## src/rtl/pdec_fifo_pkg.sv

```systemverilog
// Shared constants and helpers for the pdec single-port FIFO controller.
// The localparams describe the default configuration; modules derive their own
// sizes from their parameters so non-default instances stay consistent.
package pdec_fifo_pkg;

   localparam int unsigned DEF_DW       = 16;
   localparam int unsigned DEF_AW       = 8;
   localparam int unsigned DEF_SRAM_DLY = 2;
   localparam int unsigned DEF_AF_LVL   = 240;

   localparam int unsigned DEPTH = 2 ** DEF_AW;
   localparam int unsigned OB    = DEF_SRAM_DLY + 1;
   localparam int unsigned PTR_W = DEF_AW + 1;
   localparam int unsigned LVL_W = DEF_AW + 2;

   // Number of set bits in a 32-bit vector (callers zero-extend narrower vectors).
   function automatic int unsigned f_popcnt(input logic [31:0] v);
      int unsigned n;
      n = 0;
      for (int i = 0; i < 32; i++) begin
         n += 32'(v[i]);
      end
      return n;
   endfunction

endpackage

```

## src/rtl/pdec_sp_fifo_ctrl_if.sv

```systemverilog
// Push/pop valid-ready bus of the pdec FIFO controller.
// master: producer/consumer side; slave: the FIFO controller.
interface pdec_sp_fifo_ctrl_if
   import pdec_fifo_pkg::*;
#(
   parameter int unsigned DW = DEF_DW
);

   logic          wr_valid;
   logic          wr_ready;
   logic [DW-1:0] wr_data;
   logic          rd_valid;
   logic          rd_ready;
   logic [DW-1:0] rd_data;

   modport master (
      output wr_valid, wr_data, rd_ready,
      input  wr_ready, rd_valid, rd_data
   );

   modport slave (
      input  wr_valid, wr_data, rd_ready,
      output wr_ready, rd_valid, rd_data
   );

endinterface

```

## src/rtl/pdec_fifo_obuf.sv

```systemverilog
// Small register-based first-word-fall-through buffer that absorbs SRAM read data.
// Capture and pop may happen in the same cycle, also when the buffer is full:
// the head slot is vacated and the new word becomes the tail.
module pdec_fifo_obuf
   import pdec_fifo_pkg::*;
#(
   parameter  int unsigned DW      = DEF_DW,
   parameter  int unsigned ENTRIES = OB,
   localparam int unsigned CW      = $clog2(ENTRIES + 1)
) (
   input  logic          clk,
   input  logic          rst_n,
   input  logic          flush,
   input  logic          push,
   input  logic [DW-1:0] push_data,
   input  logic          pop,
   output logic          valid,
   output logic [DW-1:0] head,
   output logic [CW-1:0] ob_cnt
);

   localparam int unsigned IW = (ENTRIES > 1) ? $clog2(ENTRIES) : 1;

   logic [DW-1:0] mem_q [ENTRIES];
   logic [IW-1:0] wr_idx_q;
   logic [IW-1:0] rd_idx_q;
   logic [CW-1:0] cnt_q;

   // Entry count is not a power of two, so indices wrap explicitly.
   function automatic logic [IW-1:0] f_inc(input logic [IW-1:0] i);
      return (i == IW'(ENTRIES - 1)) ? '0 : i + IW'(1);
   endfunction

   // Storage, indices and occupancy; flush drops all entries.
   always_ff @(posedge clk or negedge rst_n) begin
      if (!rst_n) begin
         for (int i = 0; i < int'(ENTRIES); i++) begin
            mem_q[i] <= '0;
         end
         wr_idx_q <= '0;
         rd_idx_q <= '0;
         cnt_q    <= '0;
      end else if (flush) begin
         wr_idx_q <= '0;
         rd_idx_q <= '0;
         cnt_q    <= '0;
      end else begin
         if (push) begin
            mem_q[wr_idx_q] <= push_data;
            wr_idx_q        <= f_inc(wr_idx_q);
         end
         if (pop) begin
            rd_idx_q <= f_inc(rd_idx_q);
         end
         cnt_q <= cnt_q + CW'(push) - CW'(pop);
      end
   end

   assign valid  = (cnt_q != '0);
   assign head   = mem_q[rd_idx_q];
   assign ob_cnt = cnt_q;

endmodule

```

## src/rtl/pdec_sp_fifo_ctrl.sv

```systemverilog
// Synchronous FIFO controller sequencing the banked single-port RAM wrapper (pdec_dp2sp).
// Continuous write/read pointers, read credits and an output buffer hide SRAM read latency
// so push and pop both run at one word per cycle.
// Optional status outputs (hwm, ovf_cnt) are built when PDEC_FIFO_STAT_EN is defined.
module pdec_sp_fifo_ctrl
   import pdec_fifo_pkg::*;
#(
   parameter  int unsigned DW       = DEF_DW,
   parameter  int unsigned AW       = DEF_AW,
   parameter  int unsigned SRAM_DLY = DEF_SRAM_DLY,
   parameter  int unsigned AF_LVL   = DEF_AF_LVL,
   localparam int unsigned LvlW     = AW + 2
) (
   input  logic                clk,
   input  logic                rst_n,
   input  logic                flush,
   pdec_sp_fifo_ctrl_if.slave  bus,
   output logic [LvlW-1:0]     level,
   output logic                almost_full,
   output logic                dpram_wen,
   output logic [AW-1:0]       dpram_waddr,
   output logic [DW-1:0]       dpram_wdata,
   output logic                dpram_ren,
   output logic [AW-1:0]       dpram_raddr,
   input  logic [DW-1:0]       dpram_rdata
`ifdef PDEC_FIFO_STAT_EN
   ,
   output logic [LvlW-1:0]     hwm,
   output logic [15:0]         ovf_cnt
`endif
);

   localparam int unsigned Depth = 2 ** AW;
   localparam int unsigned ObN   = SRAM_DLY + 1;
   localparam int unsigned PtrW  = AW + 1;
   localparam int unsigned CntW  = $clog2(ObN + 1);

   logic [PtrW-1:0]     wptr_q;
   logic [PtrW-1:0]     rptr_q;
   logic [PtrW-1:0]     wptr_vis_q;
   logic [SRAM_DLY-1:0] vpipe_q;
   logic [LvlW-1:0]     level_q;
   logic [LvlW-1:0]     level_d;

   logic                full;
   logic                push;
   logic                pop;
   logic                ren;
   logic                ob_push;
   logic                ob_valid;
   logic [DW-1:0]       ob_head;
   logic [CntW-1:0]     ob_cnt;
   int unsigned         credit_used;

   assign full         = ((wptr_q - rptr_q) == PtrW'(Depth));
   assign bus.wr_ready = !full && !flush;
   assign push         = bus.wr_valid && bus.wr_ready;
   assign pop          = ob_valid && bus.rd_ready && !flush;
   assign ob_push      = vpipe_q[SRAM_DLY-1] && !flush;

   assign bus.rd_valid = ob_valid;
   assign bus.rd_data  = ob_head;

   assign dpram_wen    = push;
   assign dpram_waddr  = wptr_q[AW-1:0];
   assign dpram_wdata  = bus.wr_data;
   assign dpram_ren    = ren;
   assign dpram_raddr  = rptr_q[AW-1:0];

   assign level        = level_q;
   assign almost_full  = (level_q >= LvlW'(AF_LVL));

   // Read issue: a word is readable once wptr_vis has passed it, and only while a buffer
   // slot is guaranteed at capture time. A word popped this cycle frees its slot, which
   // keeps the read stream at one word per cycle.
   always_comb begin
      credit_used = f_popcnt(32'(vpipe_q)) + 32'(ob_cnt);
      ren         = (rptr_q != wptr_vis_q) && (credit_used < ObN + 32'(pop)) && !flush;
   end

   // Next fill level: words pushed and not yet popped, wherever they currently live.
   always_comb begin
      level_d = level_q;
      if (flush) begin
         level_d = '0;
      end else begin
         level_d = level_q + LvlW'(push) - LvlW'(pop);
      end
   end

   // Pointers, visible write pointer, read-valid pipe and level.
   // wptr_vis trails wptr_q by one cycle, so a word written in cycle t is first read in
   // t+2, after any bank-conflict deferral inside the wrapper has landed.
   always_ff @(posedge clk or negedge rst_n) begin
      if (!rst_n) begin
         wptr_q     <= '0;
         rptr_q     <= '0;
         wptr_vis_q <= '0;
         vpipe_q    <= '0;
         level_q    <= '0;
      end else if (flush) begin
         wptr_q     <= '0;
         rptr_q     <= '0;
         wptr_vis_q <= '0;
         vpipe_q    <= '0;
         level_q    <= '0;
      end else begin
         if (push) begin
            wptr_q <= wptr_q + PtrW'(1);
         end
         if (ren) begin
            rptr_q <= rptr_q + PtrW'(1);
         end
         wptr_vis_q <= wptr_q;
         vpipe_q    <= {vpipe_q[SRAM_DLY-2:0], ren};
         level_q    <= level_d;
      end
   end

   pdec_fifo_obuf #(
      .DW      (DW),
      .ENTRIES (ObN)
   ) u_obuf (
      .clk       (clk),
      .rst_n     (rst_n),
      .flush     (flush),
      .push      (ob_push),
      .push_data (dpram_rdata),
      .pop       (pop),
      .valid     (ob_valid),
      .head      (ob_head),
      .ob_cnt    (ob_cnt)
   );

`ifdef PDEC_FIFO_STAT_EN
   logic [LvlW-1:0] hwm_q;
   logic [15:0]     ovf_cnt_q;

   // High-water mark tracks level_d so it already includes the level of the next cycle.
   always_ff @(posedge clk or negedge rst_n) begin
      if (!rst_n) begin
         hwm_q <= '0;
      end else if (flush) begin
         hwm_q <= '0;
      end else if (level_d > hwm_q) begin
         hwm_q <= level_d;
      end
   end

   // Saturating count of cycles where a push was offered but refused.
   always_ff @(posedge clk or negedge rst_n) begin
      if (!rst_n) begin
         ovf_cnt_q <= '0;
      end else if (bus.wr_valid && !bus.wr_ready && (ovf_cnt_q != 16'hFFFF)) begin
         ovf_cnt_q <= ovf_cnt_q + 16'd1;
      end
   end

   assign hwm     = hwm_q;
   assign ovf_cnt = ovf_cnt_q;
`endif

endmodule

```

## src/flat_wrapper.sv

```systemverilog
// flat-port wrapper written by rule: the top's interface ports become plain ports
module pdec_sp_fifo_ctrl_flat import pdec_fifo_pkg::*;
#(
   parameter  int unsigned DW       = DEF_DW,
   parameter  int unsigned AW       = DEF_AW,
   parameter  int unsigned SRAM_DLY = DEF_SRAM_DLY,
   parameter  int unsigned AF_LVL   = DEF_AF_LVL,
   localparam int unsigned LvlW     = AW + 2
)
  (clk, rst_n, flush, level, almost_full, dpram_wen, dpram_waddr, dpram_wdata, dpram_ren, dpram_raddr, dpram_rdata, bus_wr_valid, bus_wr_data, bus_rd_ready, bus_wr_ready, bus_rd_valid, bus_rd_data);
  pdec_sp_fifo_ctrl_if #(.DW(DW)) bus_i ();
  input  logic clk;
  input  logic rst_n;
  input  logic flush;
  output logic [LvlW-1:0] level;
  output logic almost_full;
  output logic dpram_wen;
  output logic [AW-1:0] dpram_waddr;
  output logic [DW-1:0] dpram_wdata;
  output logic dpram_ren;
  output logic [AW-1:0] dpram_raddr;
  input  logic [DW-1:0] dpram_rdata;
  input wire logic [$bits(bus_i.wr_valid)-1:0] bus_wr_valid;
  input wire logic [$bits(bus_i.wr_data)-1:0] bus_wr_data;
  input wire logic [$bits(bus_i.rd_ready)-1:0] bus_rd_ready;
  output wire logic [$bits(bus_i.wr_ready)-1:0] bus_wr_ready;
  output wire logic [$bits(bus_i.rd_valid)-1:0] bus_rd_valid;
  output wire logic [$bits(bus_i.rd_data)-1:0] bus_rd_data;
  assign bus_i.wr_valid = bus_wr_valid;
  assign bus_i.wr_data = bus_wr_data;
  assign bus_i.rd_ready = bus_rd_ready;
  assign bus_wr_ready = bus_i.wr_ready;
  assign bus_rd_valid = bus_i.rd_valid;
  assign bus_rd_data = bus_i.rd_data;
  pdec_sp_fifo_ctrl #(.DW(DW), .AW(AW), .SRAM_DLY(SRAM_DLY), .AF_LVL(AF_LVL)) u_core (.clk(clk), .rst_n(rst_n), .flush(flush), .bus(bus_i), .level(level), .almost_full(almost_full), .dpram_wen(dpram_wen), .dpram_waddr(dpram_waddr), .dpram_wdata(dpram_wdata), .dpram_ren(dpram_ren), .dpram_raddr(dpram_raddr), .dpram_rdata(dpram_rdata));
endmodule
```

## config.mk

```make
export PLATFORM = asap7
export DESIGN_NAME = pdec_sp_fifo_ctrl_flat
export DESIGN_NICKNAME = d
export VERILOG_FILES = /design/src/rtl/pdec_fifo_pkg.sv /design/src/rtl/pdec_sp_fifo_ctrl_if.sv /design/src/rtl/pdec_fifo_obuf.sv /design/src/rtl/pdec_sp_fifo_ctrl.sv /design/src/flat_wrapper.sv
export SDC_FILE = /design/constraint.sdc
export NUM_CORES = 1
export LEC_CHECK = 0
export ABC_AREA = 1
export BUFFER_PORTS_ARGS = -buffer_cell BUFx2_ASAP7_75t_R
export CAP_MARGIN = 5
export CORE_AREA = 1.5 1.5 13.8 14
export CORNER = TC
export CTS_CLUSTER_SIZE = 8
export DETAILED_ROUTE_END_ITERATION = 7
export DIE_AREA = 0 0 15.3 15.5
export PLACE_DENSITY_LB_ADDON = 0.3
export REMOVE_ABC_BUFFERS = 1
export SYNTH_ARGS = -nofsm -noshare
export SYNTH_HDL_FRONTEND = slang
export SYNTH_SLANG_ARGS = --single-unit
```

## constraint.sdc

```tcl
# times in ps, capacitances in fF
create_clock -name clk -period 605 [get_ports clk]
set_input_delay 30.25 -clock clk [delete_from_list [all_inputs] [get_ports clk]]
set_output_delay 30.25 -clock clk [all_outputs]
set_load 0.5 [all_outputs]
```

=== Yosys cells after proc, flatten, opt, wreduce, memory -nomap -nowiden ===
Index checks and enable logic that the tools add are counted.

* Input port bits: 37
* Bits in registers: 93
* Output and inout bits: 63
* Logic and storage cells: 71

* Eq/ne operators: 4
* Multiplexer cells: 20
* Bitwise gates (word level): 3
* $lt $le $gt $ge: 5
* Add/subtract/negate cells: 12
* Reduce and logical (&&, ||, !) cells: 16

{| class="wikitable"
|+ Operators by type and width
! cell !! count
|-
| $bwmux 48 || 1
|-
| $mux 16 || 3
|-
| $mux 9 || 5
|-
| $add 32x2->32 || 1
|-
| $bmux 16 s2 || 1
|-
| $demux 16 s2 || 1
|-
| $lt 32x32->1 || 1
|-
| $add 9x1->9 const B || 2
|-
| $mux 2 || 8
|-
| $add 10x1->10 || 1
|-
| $ge 10x8->1 const B || 1
|-
| $mux 10 || 1
|-
| $reduce_bool 2->1 || 5
|-
| $sub 10x1->10 || 1
|-
| $eq 9x9->1 const B || 1
|-
| $ne 9x9->1 || 1
|-
| $sub 9x9->9 || 1
|-
| $logic_and 1x1->1 || 8
|-
| $ge 3x3->1 const B || 2
|-
| $not 2->3 || 2
|-
| $add 2x1->2 const B || 2
|-
| $eq 2x2->1 const B || 2
|-
| $add 2x1->3 const A || 1
|-
| $lt 3x1->1 const B || 1
|-
| 6 further kinds || 7
|}

=== Longest topological paths before layout ===
Gate-level depths: netlist (run 1).

* Word-level depth: 9
* Depth in mapped cells: 20

=== Cells and area by module ===
Synthesis (run 1) repeated with hierarchy kept, for this count alone.

* Cell total of the unflattened synthesis: 665
* Area, all modules: 89.025 µm²

{| class="wikitable"
|+ By module, submodules not included
! module !! seq. area each (µm²) !! area each (µm²) !! times used !! cells each
|-
| pdec_sp_fifo_ctrl || 14.784 || 47.604 || 1 || 382
|-
| pdec_fifo_obuf || 20.470 || 41.422 || 1 || 283
|}

=== Worst setup path after synthesis (run 1) ===
OpenSTA, ideal clock, no wires.

* Path type: reg2reg
* From: register u_core.wptr_q[2]
* To: register u_core.level_q[8], in the netlist u_core.level[8]
* Slack: 112.2 ps
* Data arrival time: 469.6 ps
* Setup time: 23.2 ps
* Path buffers: 1
* Cell stages (with the launch flop): 20
* Clock period less this slack: 492.8 ps
* Cells stage by stage: DFFASRHQNx1 -> BUFx12f -> INVx5 -> NAND2x1 -> AOI21x1 -> AOI21x1 -> AO21x1 -> NAND2x1 -> XOR2x1 -> AOI21x1 -> NAND3x2 -> INVx1 -> FAx1 -> NOR2x1 -> AND2x2 -> INVx1 -> OA21x2 -> OA21x2 -> XOR2x2 -> NOR2x1

* Word-level cells in the longest chain between the ends: 8

{| class="wikitable"
|+ RTL lines
! what !! line !! source
|-
| start, declared || pdec_sp_fifo_ctrl.sv:38 || <nowiki>logic [PtrW-1:0] wptr_q;</nowiki>
|-
| start signal, assigned || pdec_sp_fifo_ctrl.sv:109 || <nowiki>wptr_q <= wptr_q + PtrW'(1);</nowiki>
|-
| $sub 9x9->9 || pdec_sp_fifo_ctrl.sv:55 || <nowiki>assign full = ((wptr_q - rptr_q) == PtrW'(Depth));</nowiki>
|-
| $eq 9x9->1 || pdec_sp_fifo_ctrl.sv:55 ||
|-
| $logic_not 1->1 || pdec_sp_fifo_ctrl.sv:56 || <nowiki>assign bus.wr_ready = !full && !flush;</nowiki>
|-
| $logic_and 1x1->1 || pdec_sp_fifo_ctrl.sv:56 ||
|-
| net bus_wr_ready || flat_wrapper.sv:26 || <nowiki>output wire logic [$bits(bus_i.wr_ready)-1:0] bus_wr_ready;</nowiki>
|-
| $logic_and 1x1->1 || pdec_sp_fifo_ctrl.sv:57 || <nowiki>assign push = bus.wr_valid && bus.wr_ready;</nowiki>
|-
| $add 10x1->10 || pdec_sp_fifo_ctrl.sv:87 || <nowiki>level_d = level_q + LvlW'(push) - LvlW'(pop);</nowiki>
|-
| $sub 10x1->10 || pdec_sp_fifo_ctrl.sv:87 ||
|-
| $mux 10 || pdec_sp_fifo_ctrl.sv:101 || <nowiki>end else if (flush) begin</nowiki>
|-
| end signal, assigned || pdec_sp_fifo_ctrl.sv:116 || <nowiki>level_q <= level_d;</nowiki>
|-
| end, declared || pdec_sp_fifo_ctrl.sv:42 || <nowiki>logic [LvlW-1:0] level_q;</nowiki>
|}

The timed path passes the listed nets, and every way through them passes these cells.
A chain may end at the register's enable or synchronous reset.

=== Worst setup path in the final report (run 1) ===
* From: register u_core.wptr_q[2]
* To: register u_core.level_q[8], in the netlist u_core.level[8]

* Word-level cells in the longest chain between the ends: 8

{| class="wikitable"
|+ RTL lines
! what !! line
|-
| $sub 9x9->9 || pdec_sp_fifo_ctrl.sv:55
|-
| $eq 9x9->1 || pdec_sp_fifo_ctrl.sv:55
|-
| $logic_not 1->1 || pdec_sp_fifo_ctrl.sv:56
|-
| $logic_and 1x1->1 || pdec_sp_fifo_ctrl.sv:56
|-
| $logic_and 1x1->1 || pdec_sp_fifo_ctrl.sv:57
|-
| $add 10x1->10 || pdec_sp_fifo_ctrl.sv:87
|-
| $sub 10x1->10 || pdec_sp_fifo_ctrl.sv:87
|-
| $mux 10 || pdec_sp_fifo_ctrl.sv:101
|}

No other way between the ends.

==> flow_metrics.py, run 1 <==
metrics = {
    "global_routing": {
        "grt_remaining_overflow": 0,
        "groute.usage.overall_pct": 8.745,
        "grt_pass1_wl_um": 2705,
        "grt_pass1_vias": 5575,
        "grt_max_degree": 60,
    },
    "clock_tree": {
        "cts_max_level": 3,
        "cts_setup_buffers": 0,
        "cts_sinks": 93,
        "clkLatencyLatePin_ps": 67,
        "cts_resized": 0,
        "cts_buffer_depth": 2,
        "cts.reportedPaths.clkPinSlew_ps": 31,
        "cts_root_buf": "BUFx4",
        "cts_tree": "done",
        "cts_buffers": 9,
    },
    "pwr": {
        "p_leak_nw": 67.87,
        "pwr-share-clk_pct": 14.1,
        "powerDensity_nw_per_um2": 7529,
        "p_comb_share_pct": 48.5,
        "swShare_pct": 39.08,
        "p_sw_w": 0.0002834,
        "irDropWorstVdd_v": 0.002229,
        "p_int_w": 0.0004417,
        "p_seq_share_pct": 37.5,
    },
    "die": {
        "dieArea_um2": 237.2,
        "die_h_um": 15.50,
        "io_pins": 100,
        "core_um2": 148.9,
        "die_x_um": 15.30,
        "fp-row-count": 45,
        "initial_core_util_pct": 57.46,
    },
    "setup_path": {
        "critPathMaxFanout": 8,
        "worstSetupPathType": "reg -> reg",
        "cp-end-kind": "flip-flop",
        "crit_arrival_ps": 593,
        "required_ps": 653,
        "start_kind": "flip-flop",
        "critPathBufInv": 3,
        "cpPeakStageDelay_ps": 101,
        "rr_worst_depth": 18,
        "critPathTopFamily": "compound AO/OA/AOI/OAI gates",
        "r2r-end": "u_core.level[8]",
        "slowest_stage": "DFFASRHQNx1",
        "cp_common_cell": "AOI21x1",
        "crit_chain": "INVx5 > NAND2x1 > AOI21x1 > AOI21x1 > AO21x1 > NAND2x1 > XOR2x1 > AOI21x1 > NAND3x2 > INVx1 > FAx1 > NOR2x1 > AND2x2 > INVx1 > OA21x2 > OA21x2 > XOR2x2 > NOR2x1",
        "timing.rr.start": "u_core.wptr_q[2]",
        "ff2ff_setup_slack_ps": 60,
    },
    "final_layout": {
        "final_layout_size_suffix_gt1_share_pct": 26.49,
        "area_growth_syn_to_layout_pct": 12.54,
        "final_util_pct": 64.67,
        "layoutNonFillerInstCount": 879,
        "diodes": 0,
        "n_fill_cell": 787,
        "fin_nets": 822,
    },
    "placement": {
        "place_congestion": 0.5652,
        "port_buffers": 67,
        "dp_slack_ps": 61.69,
        "hpwl_um": 1200,
        "dp_cells": 827,
    },
    "logic_synthesis": {
        "ys.flop_type": "DFFASRHQNx1",
        "synth_area_leader_cell": "DFFASRHQNx1",
        "ys_types": 40,
        "synth.most_common_cell": "NOR2x1",
        "synth_top_cell_area_share_pct": 41.19,
        "ys_seq_elements": 93,
        "yosys_warnings": 1,
        "netlist_top_cells_area": "DFFASRHQNx1 41%, NOR2x1 9.6%, AO21x1 7.6%",
        "synth-async-reset-ratio_pct": 100.0,
        "synthCells": 638,
        "netlist_top_cells_count": "94 x NOR2x1, 93 x DFFASRHQNx1, 74 x AO21x1",
        "avgSynthCellArea_um2": 0.1341,
        "ys_seq_area_share_pct": 41.19,
        "netlist_area_um2": 85.59,
    },
    "drt": {
        "wl_per_cell_um": 1.922,
        "first_pass_iters": 4,
        "vias": 5914,
        "ant_nets": 0,
        "drt_wl_total_um": 1689,
        "drc": 0,
        "vias_per_cell": 6.728,
        "drtIter0Drc": 148,
    },
    "sta": {
        "setup_violations": 0,
        "slew_headroom_pct": 24.02,
        "hold_ws_ps": 12.77,
        "maxSlewViolCount": 0,
        "finClkSkew_ps": 4.636,
        "fmax_mhz": 1835,
        "tns_ps": 0,
        "worst-slew-pin-transition_ps": 243.1,
        "period_needed_ps": 544.9,
        "finalCritPeriodShare_pct": 90.07,
        "setup_ws_ps": 60.06,
        "rsz0062_at_grt": "false",
        "final-hold-violation-count": 0,
    },
    "worst_hold_path": {
        "hp-class": "in -> async",
    },
    "run_status": {
        "status": "finished, final reports clean",
    },
    "job": {
        "drv_cap": 0,
    },
}
==> worst register-to-register path: stages (launching register included) <==
cell	delay (ps)
DFFASRHQNx1	101
INVx5	18
NAND2x1	19
AOI21x1	33
AOI21x1	23
AO21x1	26
NAND2x1	15
XOR2x1	29
AOI21x1	29
NAND3x2	34
INVx1	19
FAx1	34
NOR2x1	26
AND2x2	25
INVx1	10
OA21x2	26
OA21x2	24
XOR2x2	27
NOR2x1	10
==> power groups by stage <==
stage | clock, W | sequential [W] | combinational [W]
after floorplan | 0 | 0.000274 | 0.000279
after global placement | 0 | 0.000276 | 0.000343
after detailed placement | 0 | 0.000277 | 0.000347
after CTS | 0.000103 | 0.000272 | 0.000353
after global routing | 0.000109 | 0.000275 | 0.000370
final | 0.000102 | 0.000272 | 0.000351
==> what timing repair did <==
item                                    CTS  global route
hold buffers                             33             3
endpoints found under the setup margin    0             0
hold endpoints to repair                 82             5
==> cells in the final DEF (no fill, tap or decap), types with 9 or more instances in the layout <==
cell         count
XNOR2x2         11
XOR2x2          18
AND3x1          21
AO21x1          74
INVx1           59
OA21x2          16
DFFASRHQNx1     93
BUFx4            9
TIEHIx1         93
AND2x2          13
NAND2x1         67
AO32x1          18
NOR2x1          94
AOI21x1         20
OAI21x1         14
BUFx2          103
==> flip-flops by register name, indices dropped and copies added (netlist names) <==
signal / cells
u_core.u_obuf.rd_idx_q: 2
u_core.vpipe_q: 2
u_core.rptr_q: 9
u_core.wptr_vis_q: 9
u_core.wptr_q: 9
u_core.u_obuf.ob_cnt: 2
u_core.u_obuf.wr_idx_q: 2
u_core.u_obuf.mem_q: 48
u_core.level: 10
==> per-stage QoR <==
stage           power, W  area, um^2
2_1_floorplan  0.0005532       83.98
3_3_place_gp   0.0006192       92.12
3_5_place_dp   0.0006245       92.12
4_1_cts        0.0007279       96.10
5_1_grt        0.0007546       96.32
6_report       0.0007252       96.32
==> worst max path at each step <==
stage                           from               to  slack, ps  cells after the start
global placement    u_core.wptr_q[2]  u_core.level[8]         71                     18
global route        u_core.wptr_q[4]  u_core.level[8]         42                     18
detailed placement  u_core.wptr_q[2]  u_core.level[8]         62                     18
floorplan           u_core.wptr_q[4]  u_core.level[8]        101                     18
CTS                 u_core.wptr_q[2]  u_core.level[8]         61                     18
finish              u_core.wptr_q[2]  u_core.level[8]         60                     18
==> layer usage <==
layer  GRT usage (%)  vias up  wire length, um
M7                 0        -                0
M6            0.4621        0               10
M5             2.035       14               44
M4             2.759       68              195
M3             18.13      378              858
M2             19.36     3249              581
M1                 -     2205                -
==> kinds of logic (layout without fill, tap and decap cells) <==
kind of cell / Yosys count / in the layout / share of synthesized area [%]
AND/OR/NAND/NOR: 221 / 221 / 24.07
AO/OA/AOI/OAI: 147 / 147 / 17.34
buffers and inverters: 142 / 201 / 10.90
flip-flops: 93 / 93 / 41.19
XOR/XNOR: 32 / 32 / 6.048
adder cells (fa/ha/maj): 2 / 2 / 0.3918
other: 1 / 93 / 0.05111
==> layout make-up <==
type	count	area, um^2	share of cell area [%]
Clock inverter	6	0.5832	0.6055
Clock buffer	10	0.9914	1.029
Tap cell	90	2.624	2.725
Multi-Input combinational cell	402	40.96	42.52
Inverter	75	3.703	3.845
Timing Repair Buffer	110	8.136	8.447
Tie cell	93	4.068	4.223
Sequential cell	93	35.25	36.60
(Power assumes the default switching activity.)
==> run 2: changes to the inputs <==
--- a/config.mk
+++ b/config.mk
@@ -8,13 +8,15 @@
 export ABC_AREA = 1
 export BUFFER_PORTS_ARGS = -buffer_cell BUFx2_ASAP7_75t_R
 export CAP_MARGIN = 5
-export CORE_AREA = 1.5 1.5 13.8 14
+export CORE_AREA = 1.5 1.5 13.9 14.1
 export CORNER = TC
 export CTS_CLUSTER_SIZE = 8
 export DETAILED_ROUTE_END_ITERATION = 7
-export DIE_AREA = 0 0 15.3 15.5
+export DIE_AREA = 0 0 15.4 15.6
 export PLACE_DENSITY_LB_ADDON = 0.3
 export REMOVE_ABC_BUFFERS = 1
 export SYNTH_ARGS = -nofsm -noshare
 export SYNTH_HDL_FRONTEND = slang
+export SYNTH_HIERARCHICAL = 1
+export SYNTH_MINIMUM_KEEP_SIZE = 0
 export SYNTH_SLANG_ARGS = --single-unit
==> flow_metrics.py, run 2 <==
metrics = {
    "logic_synthesis": {
        "netlist_area_um2": 89.03,
        "netlist_top_cells_count": "93 x DFFASRHQNx1, 80 x NOR2x1, 74 x NAND2x1",
        "avgSynthCellArea_um2": 0.1339,
        "synthCells": 665,
        "netlist_top_cells_area": "DFFASRHQNx1 40%, NOR2x1 7.9%, NAND2x1 7.3%",
        "ys_seq_area_share_pct": 39.60,
        "synth.most_common_cell": "DFFASRHQNx1",
        "yosys_warnings": 34,
        "synth_top_cell_area_share_pct": 39.60,
        "ys_types": 41,
        "ys_seq_elements": 93,
        "synth_area_leader_cell": "DFFASRHQNx1",
        "synth-async-reset-ratio_pct": 100.0,
        "ys.flop_type": "DFFASRHQNx1",
    },
    "global_routing": {
        "grt_remaining_overflow": 0,
        "grt_pass1_vias": 5801,
        "grt_max_degree": 52,
        "groute.usage.overall_pct": 9.106,
        "grt_pass1_wl_um": 2870,
    },
    "setup_path": {
        "start_kind": "flip-flop",
        "cp-end-kind": "flip-flop",
        "critPathMaxFanout": 10,
        "slowest_stage": "DFFASRHQNx1",
        "critPathTopFamily": "compound AO/OA/AOI/OAI gates",
        "crit_arrival_ps": 606,
        "cpPeakStageDelay_ps": 107,
        "crit_chain": "NOR2x1 > OAI21x1 > NAND2x1 > INVx1 > OAI21x1 > NAND2x1 > OAI21x1 > OAI21x1 > AOI21x1 > FAx1 > NOR2x1 > INVx1 > NOR2x1 > INVx1 > OA21x2 > OA21x2 > XOR2x2 > NOR2x1",
        "critPathBufInv": 3,
        "required_ps": 652,
        "worstSetupPathType": "reg -> reg",
    },
    "pwr": {
        "p_int_w": 0.0003517,
        "powerDensity_nw_per_um2": 5929,
        "p_sw_w": 0.0002381,
        "swShare_pct": 40.37,
        "pwr-share-clk_pct": 17.4,
        "p_leak_nw": 74.98,
        "p_comb_share_pct": 45.8,
        "irDropWorstVdd_v": 0.001868,
        "p_seq_share_pct": 36.8,
    },
    "sta": {
        "final-hold-violation-count": 0,
        "rsz0062_at_grt": "false",
        "maxSlewViolCount": 0,
        "worst-slew-pin-transition_ps": 179.3,
        "setup_violations": 0,
        "finalCritPeriodShare_pct": 92.41,
        "tns_ps": 0,
        "slew_headroom_pct": 43.96,
        "finClkSkew_ps": 4.386,
        "hold_ws_ps": 8.485,
        "period_needed_ps": 559.1,
        "setup_ws_ps": 45.94,
        "fmax_mhz": 1789,
    },
    "clock_tree": {
        "cts.reportedPaths.clkPinSlew_ps": 30,
        "cts_buffer_depth": 2,
        "cts_tree": "done",
        "cts_buffers": 9,
        "cts_setup_buffers": 0,
        "cts_max_level": 3,
        "cts_root_buf": "BUFx4",
        "clkLatencyLatePin_ps": 67,
        "cts_sinks": 93,
    },
    "drt": {
        "ant_nets": 0,
        "vias": 6128,
        "drt_wl_total_um": 1787,
        "drtIter0Drc": 132,
        "wl_per_cell_um": 1.966,
        "drc": 0,
        "vias_per_cell": 6.741,
        "first_pass_iters": 2,
    },
    "die": {
        "die_h_um": 15.60,
        "initial_core_util_pct": 57.96,
        "dieArea_um2": 240.2,
        "io_pins": 100,
        "core_um2": 153.6,
        "fp-row-count": 46,
        "die_x_um": 15.40,
    },
    "final_layout": {
        "fin_nets": 850,
        "layoutNonFillerInstCount": 909,
        "n_fill_cell": 842,
        "area_growth_syn_to_layout_pct": 11.76,
        "final_layout_size_suffix_gt1_share_pct": 27.91,
        "diodes": 0,
        "largest_reg_flops": 48,
        "final_common_cell": "BUFx2",
        "mostFrequentLayoutCells": "107 x BUFx2, 93 x DFFASRHQNx1, 93 x TIEHIx1",
        "regMostFlops": "u_core/u_obuf/mem_q",
    },
    "run_status": {
        "status": "finished, final reports clean",
    },
    "worst_hold_path": {
        "hp-class": "in -> reg",
    },
    "placement": {
        "hpwl_um": 1265,
        "dp_cells": 853,
        "dp_slack_ps": 50.23,
        "port_buffers": 67,
        "place_congestion": 0.5183,
    },
    "job": {
        "drv_cap": 0,
    },
}
-- run 2: power groups by stage --
stage	clock network [W]	registers, W	logic [W]
floorplan	0	0.000217	0.000212
global placement	0	0.000220	0.000263
detailed placement	0	0.000221	0.000266
CTS	0.000103	0.000217	0.000270
global route	0.000109	0.000219	0.000285
finish	0.000103	0.000217	0.000270
-- run 2: layout make-up --
class                           count  area (um^2)  area share (%)
Multi-Input combinational cell    428        43.77           43.99
Inverter                           77        3.864           3.883
Sequential cell                    93        35.25           35.43
Clock inverter                      6       0.7873          0.7913
Clock buffer                       10       0.9914          0.9965
Tie cell                           93        4.068           4.089
Timing Repair Buffer              110        8.077           8.118
Tap cell                           92        2.683           2.696
-- run 2: worst paths after layout --
path	from	endpoint	slack, ps	cells after the start
worst max register to register	u_core/wptr_q[6]	u_core/level[8]	46	18
max in group asynchronous	rst_n	u_core/u_obuf/mem_q[13]	511	5
worst min register to register	u_core/u_obuf/mem_q[46]	u_core/u_obuf/mem_q[46]	57	1
worst min-delay path	bus_wr_valid	u_core/wptr_q[0]	8	3
min in group asynchronous	rst_n	u_core/wptr_q[1]	25	5
worst max-delay path	u_core/wptr_q[6]	u_core/level[8]	46	18
-- run 2: what timing repair did --
| item | in CTS | in global routing |
|---|---|---|
| endpoints found under the hold margin | 90 | 21 |
| resized for setup | 0 | 0 |
| hold buffers | 28 | 12 |
-- run 2: cell families (layout without fill, tap and decap cells) --
logic type	Yosys count	after routing	synth area share [%]
fa+ha+maj	1	1	0.2293
other cells	2	93	0.09826
buf+inv	142	203	11.14
compound gates	139	139	16.97
xor+xnor	26	26	4.733
simple gates	262	262	27.24
flops	93	93	39.60
-- run 2: worst min-delay path: stages --
cell    delay [ps]
BUFx2           23
AO21x1          23
OA21x2          16
-- run 2: stage by stage --
| step | util [%] | power [W] | area (um^2) |
|---|---|---|---|
| 6_report | 64.78 | 0.0005899 | 99.49 |
| 5_1_grt | 64.78 | 0.0006136 | 99.49 |
| 4_1_cts | 64.21 | 0.0005906 | 98.62 |
| 3_5_place_dp | 61.72 | 0.0004877 | 94.80 |
| 3_3_place_gp | 61.72 | 0.0004832 | 94.80 |
| 2_1_floorplan | - | 0.0004296 | 86.96 |
-- run 2: layer usage --
| metal | global-route usage [%] | wire, um | vias up |
|---|---|---|---|
| M5 | 2.422 | 58 | 14 |
| M6 | 0.4366 | 10 | 0 |
| M3 | 18.91 | 908 | 374 |
| M7 | 0 | 0 | - |
| M2 | 20.43 | 625 | 3371 |
| M1 | - | - | 2292 |
| M4 | 2.229 | 183 | 77 |
==> run 3: changes to the inputs <==
--- a/config.mk
+++ b/config.mk
@@ -5,14 +5,14 @@
 export SDC_FILE = /design/constraint.sdc
 export NUM_CORES = 1
 export LEC_CHECK = 0
-export ABC_AREA = 1
 export BUFFER_PORTS_ARGS = -buffer_cell BUFx2_ASAP7_75t_R
 export CAP_MARGIN = 5
-export CORE_AREA = 1.5 1.5 13.9 14.1
+export CORE_AREA = 1.5 1.5 16.1 11.9
 export CORNER = TC
 export CTS_CLUSTER_SIZE = 8
 export DETAILED_ROUTE_END_ITERATION = 7
-export DIE_AREA = 0 0 15.4 15.6
+export DIE_AREA = 0 0 17.6 13.4
+export GPL_TIMING_DRIVEN = 0
 export PLACE_DENSITY_LB_ADDON = 0.3
 export REMOVE_ABC_BUFFERS = 1
 export SYNTH_ARGS = -nofsm -noshare
==> flow_metrics.py, run 3 <==
metrics = {
    "final_layout": {
        "mostFrequentLayoutCells": "115 x BUFx2, 93 x DFFASRHQNx1, 93 x TIEHIx1",
        "final_util_pct": 64.98,
        "regArea_um2": 35.25,
        "diodes": 0,
        "fin_nets": 819,
        "layoutNonFillerInstCount": 862,
        "multi_input_area_um2": 40.05,
        "final_common_cell": "BUFx2",
        "area_growth_syn_to_layout_pct": 15.35,
        "n_fill_cell": 789,
        "final_layout_size_suffix_gt1_share_pct": 38.04,
        "regMostFlops": "u_core/u_obuf/mem_q",
        "largest_reg_flops": 48,
    },
    "global_routing": {
        "grt_pass1_vias": 5491,
        "grt_remaining_overflow": 0,
        "groute.usage.overall_pct": 8.359,
        "grt_max_degree": 39,
        "grt_pass1_wl_um": 2608,
    },
    "placement": {
        "place_congestion": 0.5531,
        "dp_cells": 787,
        "hpwl_um": 1110,
        "port_buffers": 67,
        "dp_slack_ps": 14.35,
    },
    "pwr": {
        "powerDensity_nw_per_um2": 6696,
        "p_leak_nw": 75.67,
        "power.total_w": 0.0006509,
        "irDropWorstVdd_v": 0.002154,
    },
    "setup_path": {
        "critPathMaxFanout": 15,
        "required_ps": 667,
        "start_kind": "flip-flop",
        "cp-end-kind": "flip-flop",
        "r2r-end": "u_core/level[8]",
        "crit_arrival_ps": 637,
        "worstSetupPathType": "reg -> reg",
        "rr_worst_depth": 15,
        "timing.rr.start": "u_core/wptr_q[5]",
        "ff2ff_setup_slack_ps": 29,
    },
    "sta": {
        "setup_ws_ps": 29.45,
        "worst-slew-pin-transition_ps": 223.6,
        "period_needed_ps": 575.5,
        "setup_violations": 0,
        "tns_ps": 0,
        "final-hold-violation-count": 0,
        "maxSlewViolCount": 0,
        "fmax_mhz": 1737,
        "slew_headroom_pct": 30.12,
        "rsz0062_at_grt": "false",
        "finalCritPeriodShare_pct": 95.13,
        "finClkSkew_ps": 4.530,
    },
    "clock_tree": {
        "cts_buffer_depth": 2,
        "cts_sinks": 93,
        "cts_root_buf": "BUFx4",
        "cts_resized": 0,
        "cts_max_level": 3,
        "cts_tree": "done",
        "cts_buffers": 9,
        "cts.reportedPaths.clkPinSlew_ps": 30,
        "clkLatencyLatePin_ps": 66,
    },
    "drt": {
        "first_pass_iters": 4,
        "vias_per_cell": 6.865,
        "vias": 5918,
        "ant_nets": 0,
        "drtIter0Drc": 101,
        "drc": 0,
        "drt_wl_total_um": 1596,
        "wl_per_cell_um": 1.852,
    },
    "worst_hold_path": {
        "hp-class": "in -> async",
    },
    "logic_synthesis": {
        "netlist_top_cells_count": "93 x DFFASRHQNx1, 69 x NAND2x1, 52 x BUFx2",
        "synth_comb_area_leader": "simple AND/OR/NAND/NOR gates",
        "synth.most_common_cell": "DFFASRHQNx1",
        "synth_xor_area_share_pct": 6.661,
        "synthAdderAreaFrac_pct": 0.3979,
        "synth-simple-area-share_pct": 23.20,
        "ys_seq_elements": 93,
        "synth_area_leader_cell": "DFFASRHQNx1",
        "ys_types": 41,
        "avgSynthCellArea_um2": 0.1361,
        "synthCells": 619,
        "ys.flop_type": "DFFASRHQNx1",
        "netlist_area_um2": 84.27,
        "synth_top_cell_area_share_pct": 41.83,
        "synth-async-reset-ratio_pct": 100.0,
        "yosys_warnings": 34,
        "synth-compound-area-share_pct": 17.27,
        "ys_seq_area_share_pct": 41.83,
        "netlist_top_cells_area": "DFFASRHQNx1 42%, NAND2x1 7.2%, XNOR2x2 6.3%",
    },
    "die": {
        "die_x_um": 17.60,
        "die_h_um": 13.40,
        "io_pins": 100,
        "fp-row-count": 38,
        "core_um2": 149.6,
        "dieArea_um2": 235.8,
        "initial_core_util_pct": 56.33,
    },
    "job": {
        "drv_cap": 0,
    },
    "run_status": {
        "status": "finished, final reports clean",
    },
}
run 3: cell types whose count changed in the layout (fill, tap and decap cells not counted), sizes merged, moves of 17 or more:
| cell | before | now |
|---|---|---|
| INV | 82 | 65 |
| BUF | 120 | 143 |
| OA211 | 0 | 20 |
| NOR2 | 86 | 46 |
| XNOR2 | 8 | 33 |
| AND3 | 50 | 25 |
| OA21 | 27 | 46 |
| OAI21 | 39 | 7 |
run 3: worst max-delay path by stage:
stage	startpoint	endpoint	depth (start not counted)
floorplan	u_core/rptr_q[0]	u_core/level[8]	15
CTS	u_core/rptr_q[0]	u_core/level[8]	15
global route	u_core/rptr_q[3]	u_core/level[8]	15
global placement	u_core/rptr_q[0]	u_core/level[8]	15
finish	u_core/wptr_q[5]	u_core/level[8]	15
detailed placement	u_core/rptr_q[0]	u_core/level[8]	15
run 3: cells by family (layout without fill, tap and decap cells):
| kind of cell | Yosys count | count (layout) |
|---|---|---|
| xor gates and xnor gates | 35 | 35 |
| adders and majority gates | 2 | 2 |
| and+or+nand+nor | 214 | 214 |
| other | 2 | 93 |
| AOI/OAI and AO/OA | 140 | 140 |
| buffers and inverters | 133 | 209 |
| DFF | 93 | 93 |
run 3: timing repair:
item / CTS / global route
hold endpoints to repair: 66 / 31
setup buffers: 0 / 10
hold buffers: 34 / 15
endpoints found under the setup margin: 0 / 1
run 3: final cells by class:
cell class                 instances  area share, %
sequential                        93          36.27
inverter                          62          3.045
clock inverter                     4         0.6600
clock buffer                      12          1.575
multi-input combinational        391          41.20
timing repair buffer             131          10.78
tap                               76          2.280
tie                               93          4.185
run 3: metal layers:
| metal | vias up | part of all wire (%) | track usage, % | wire length [um] |
|---|---|---|---|---|
| M7 | - | 0 | 0 | 0 |
| M5 | 14 | 3.3 | 1.953 | 53 |
| M1 | 2228 | - | - | - |
| M6 | 0 | 0.63 | 0.4501 | 10 |
| M3 | 317 | 48 | 16.58 | 769 |
| M4 | 67 | 9.5 | 2.985 | 151 |
| M2 | 3292 | 38 | 19.16 | 611 |
run 3: worst max-delay path, stage by stage (launching register included):
cell         delay [ps]
DFFASRHQNx1          93
INVx2                23
NAND2x2              21
AND3x1               30
OA21x2               27
AO221x1              34
XNOR2x2              39
AO31x2               38
NAND2x1              45
AOI21x1              25
FAx1                 43
AND5x1               51
OA21x2               23
AO21x1               18
XNOR2x2              35
AND2x2               19
run 3: per-stage QoR:
stage                     hold slack [ps]  area [um^2]
after global routing                2.078        97.20
after global placement              58.13        89.43
after floorplan                     9.087        82.33
after detailed placement            38.01        90.53
after CTS                         0.06367        95.18
final                               5.403        97.20
run 3: report_power, final:
| part | leakage [nW] | switching, W | internal [W] |
|---|---|---|---|
| registers | 15.8 | 0.0000387 | 0.000192 |
| logic | 57.3 | 0.000117 | 0.000185 |
| clock network | 2.53 | 0.0000663 | 0.0000521 |
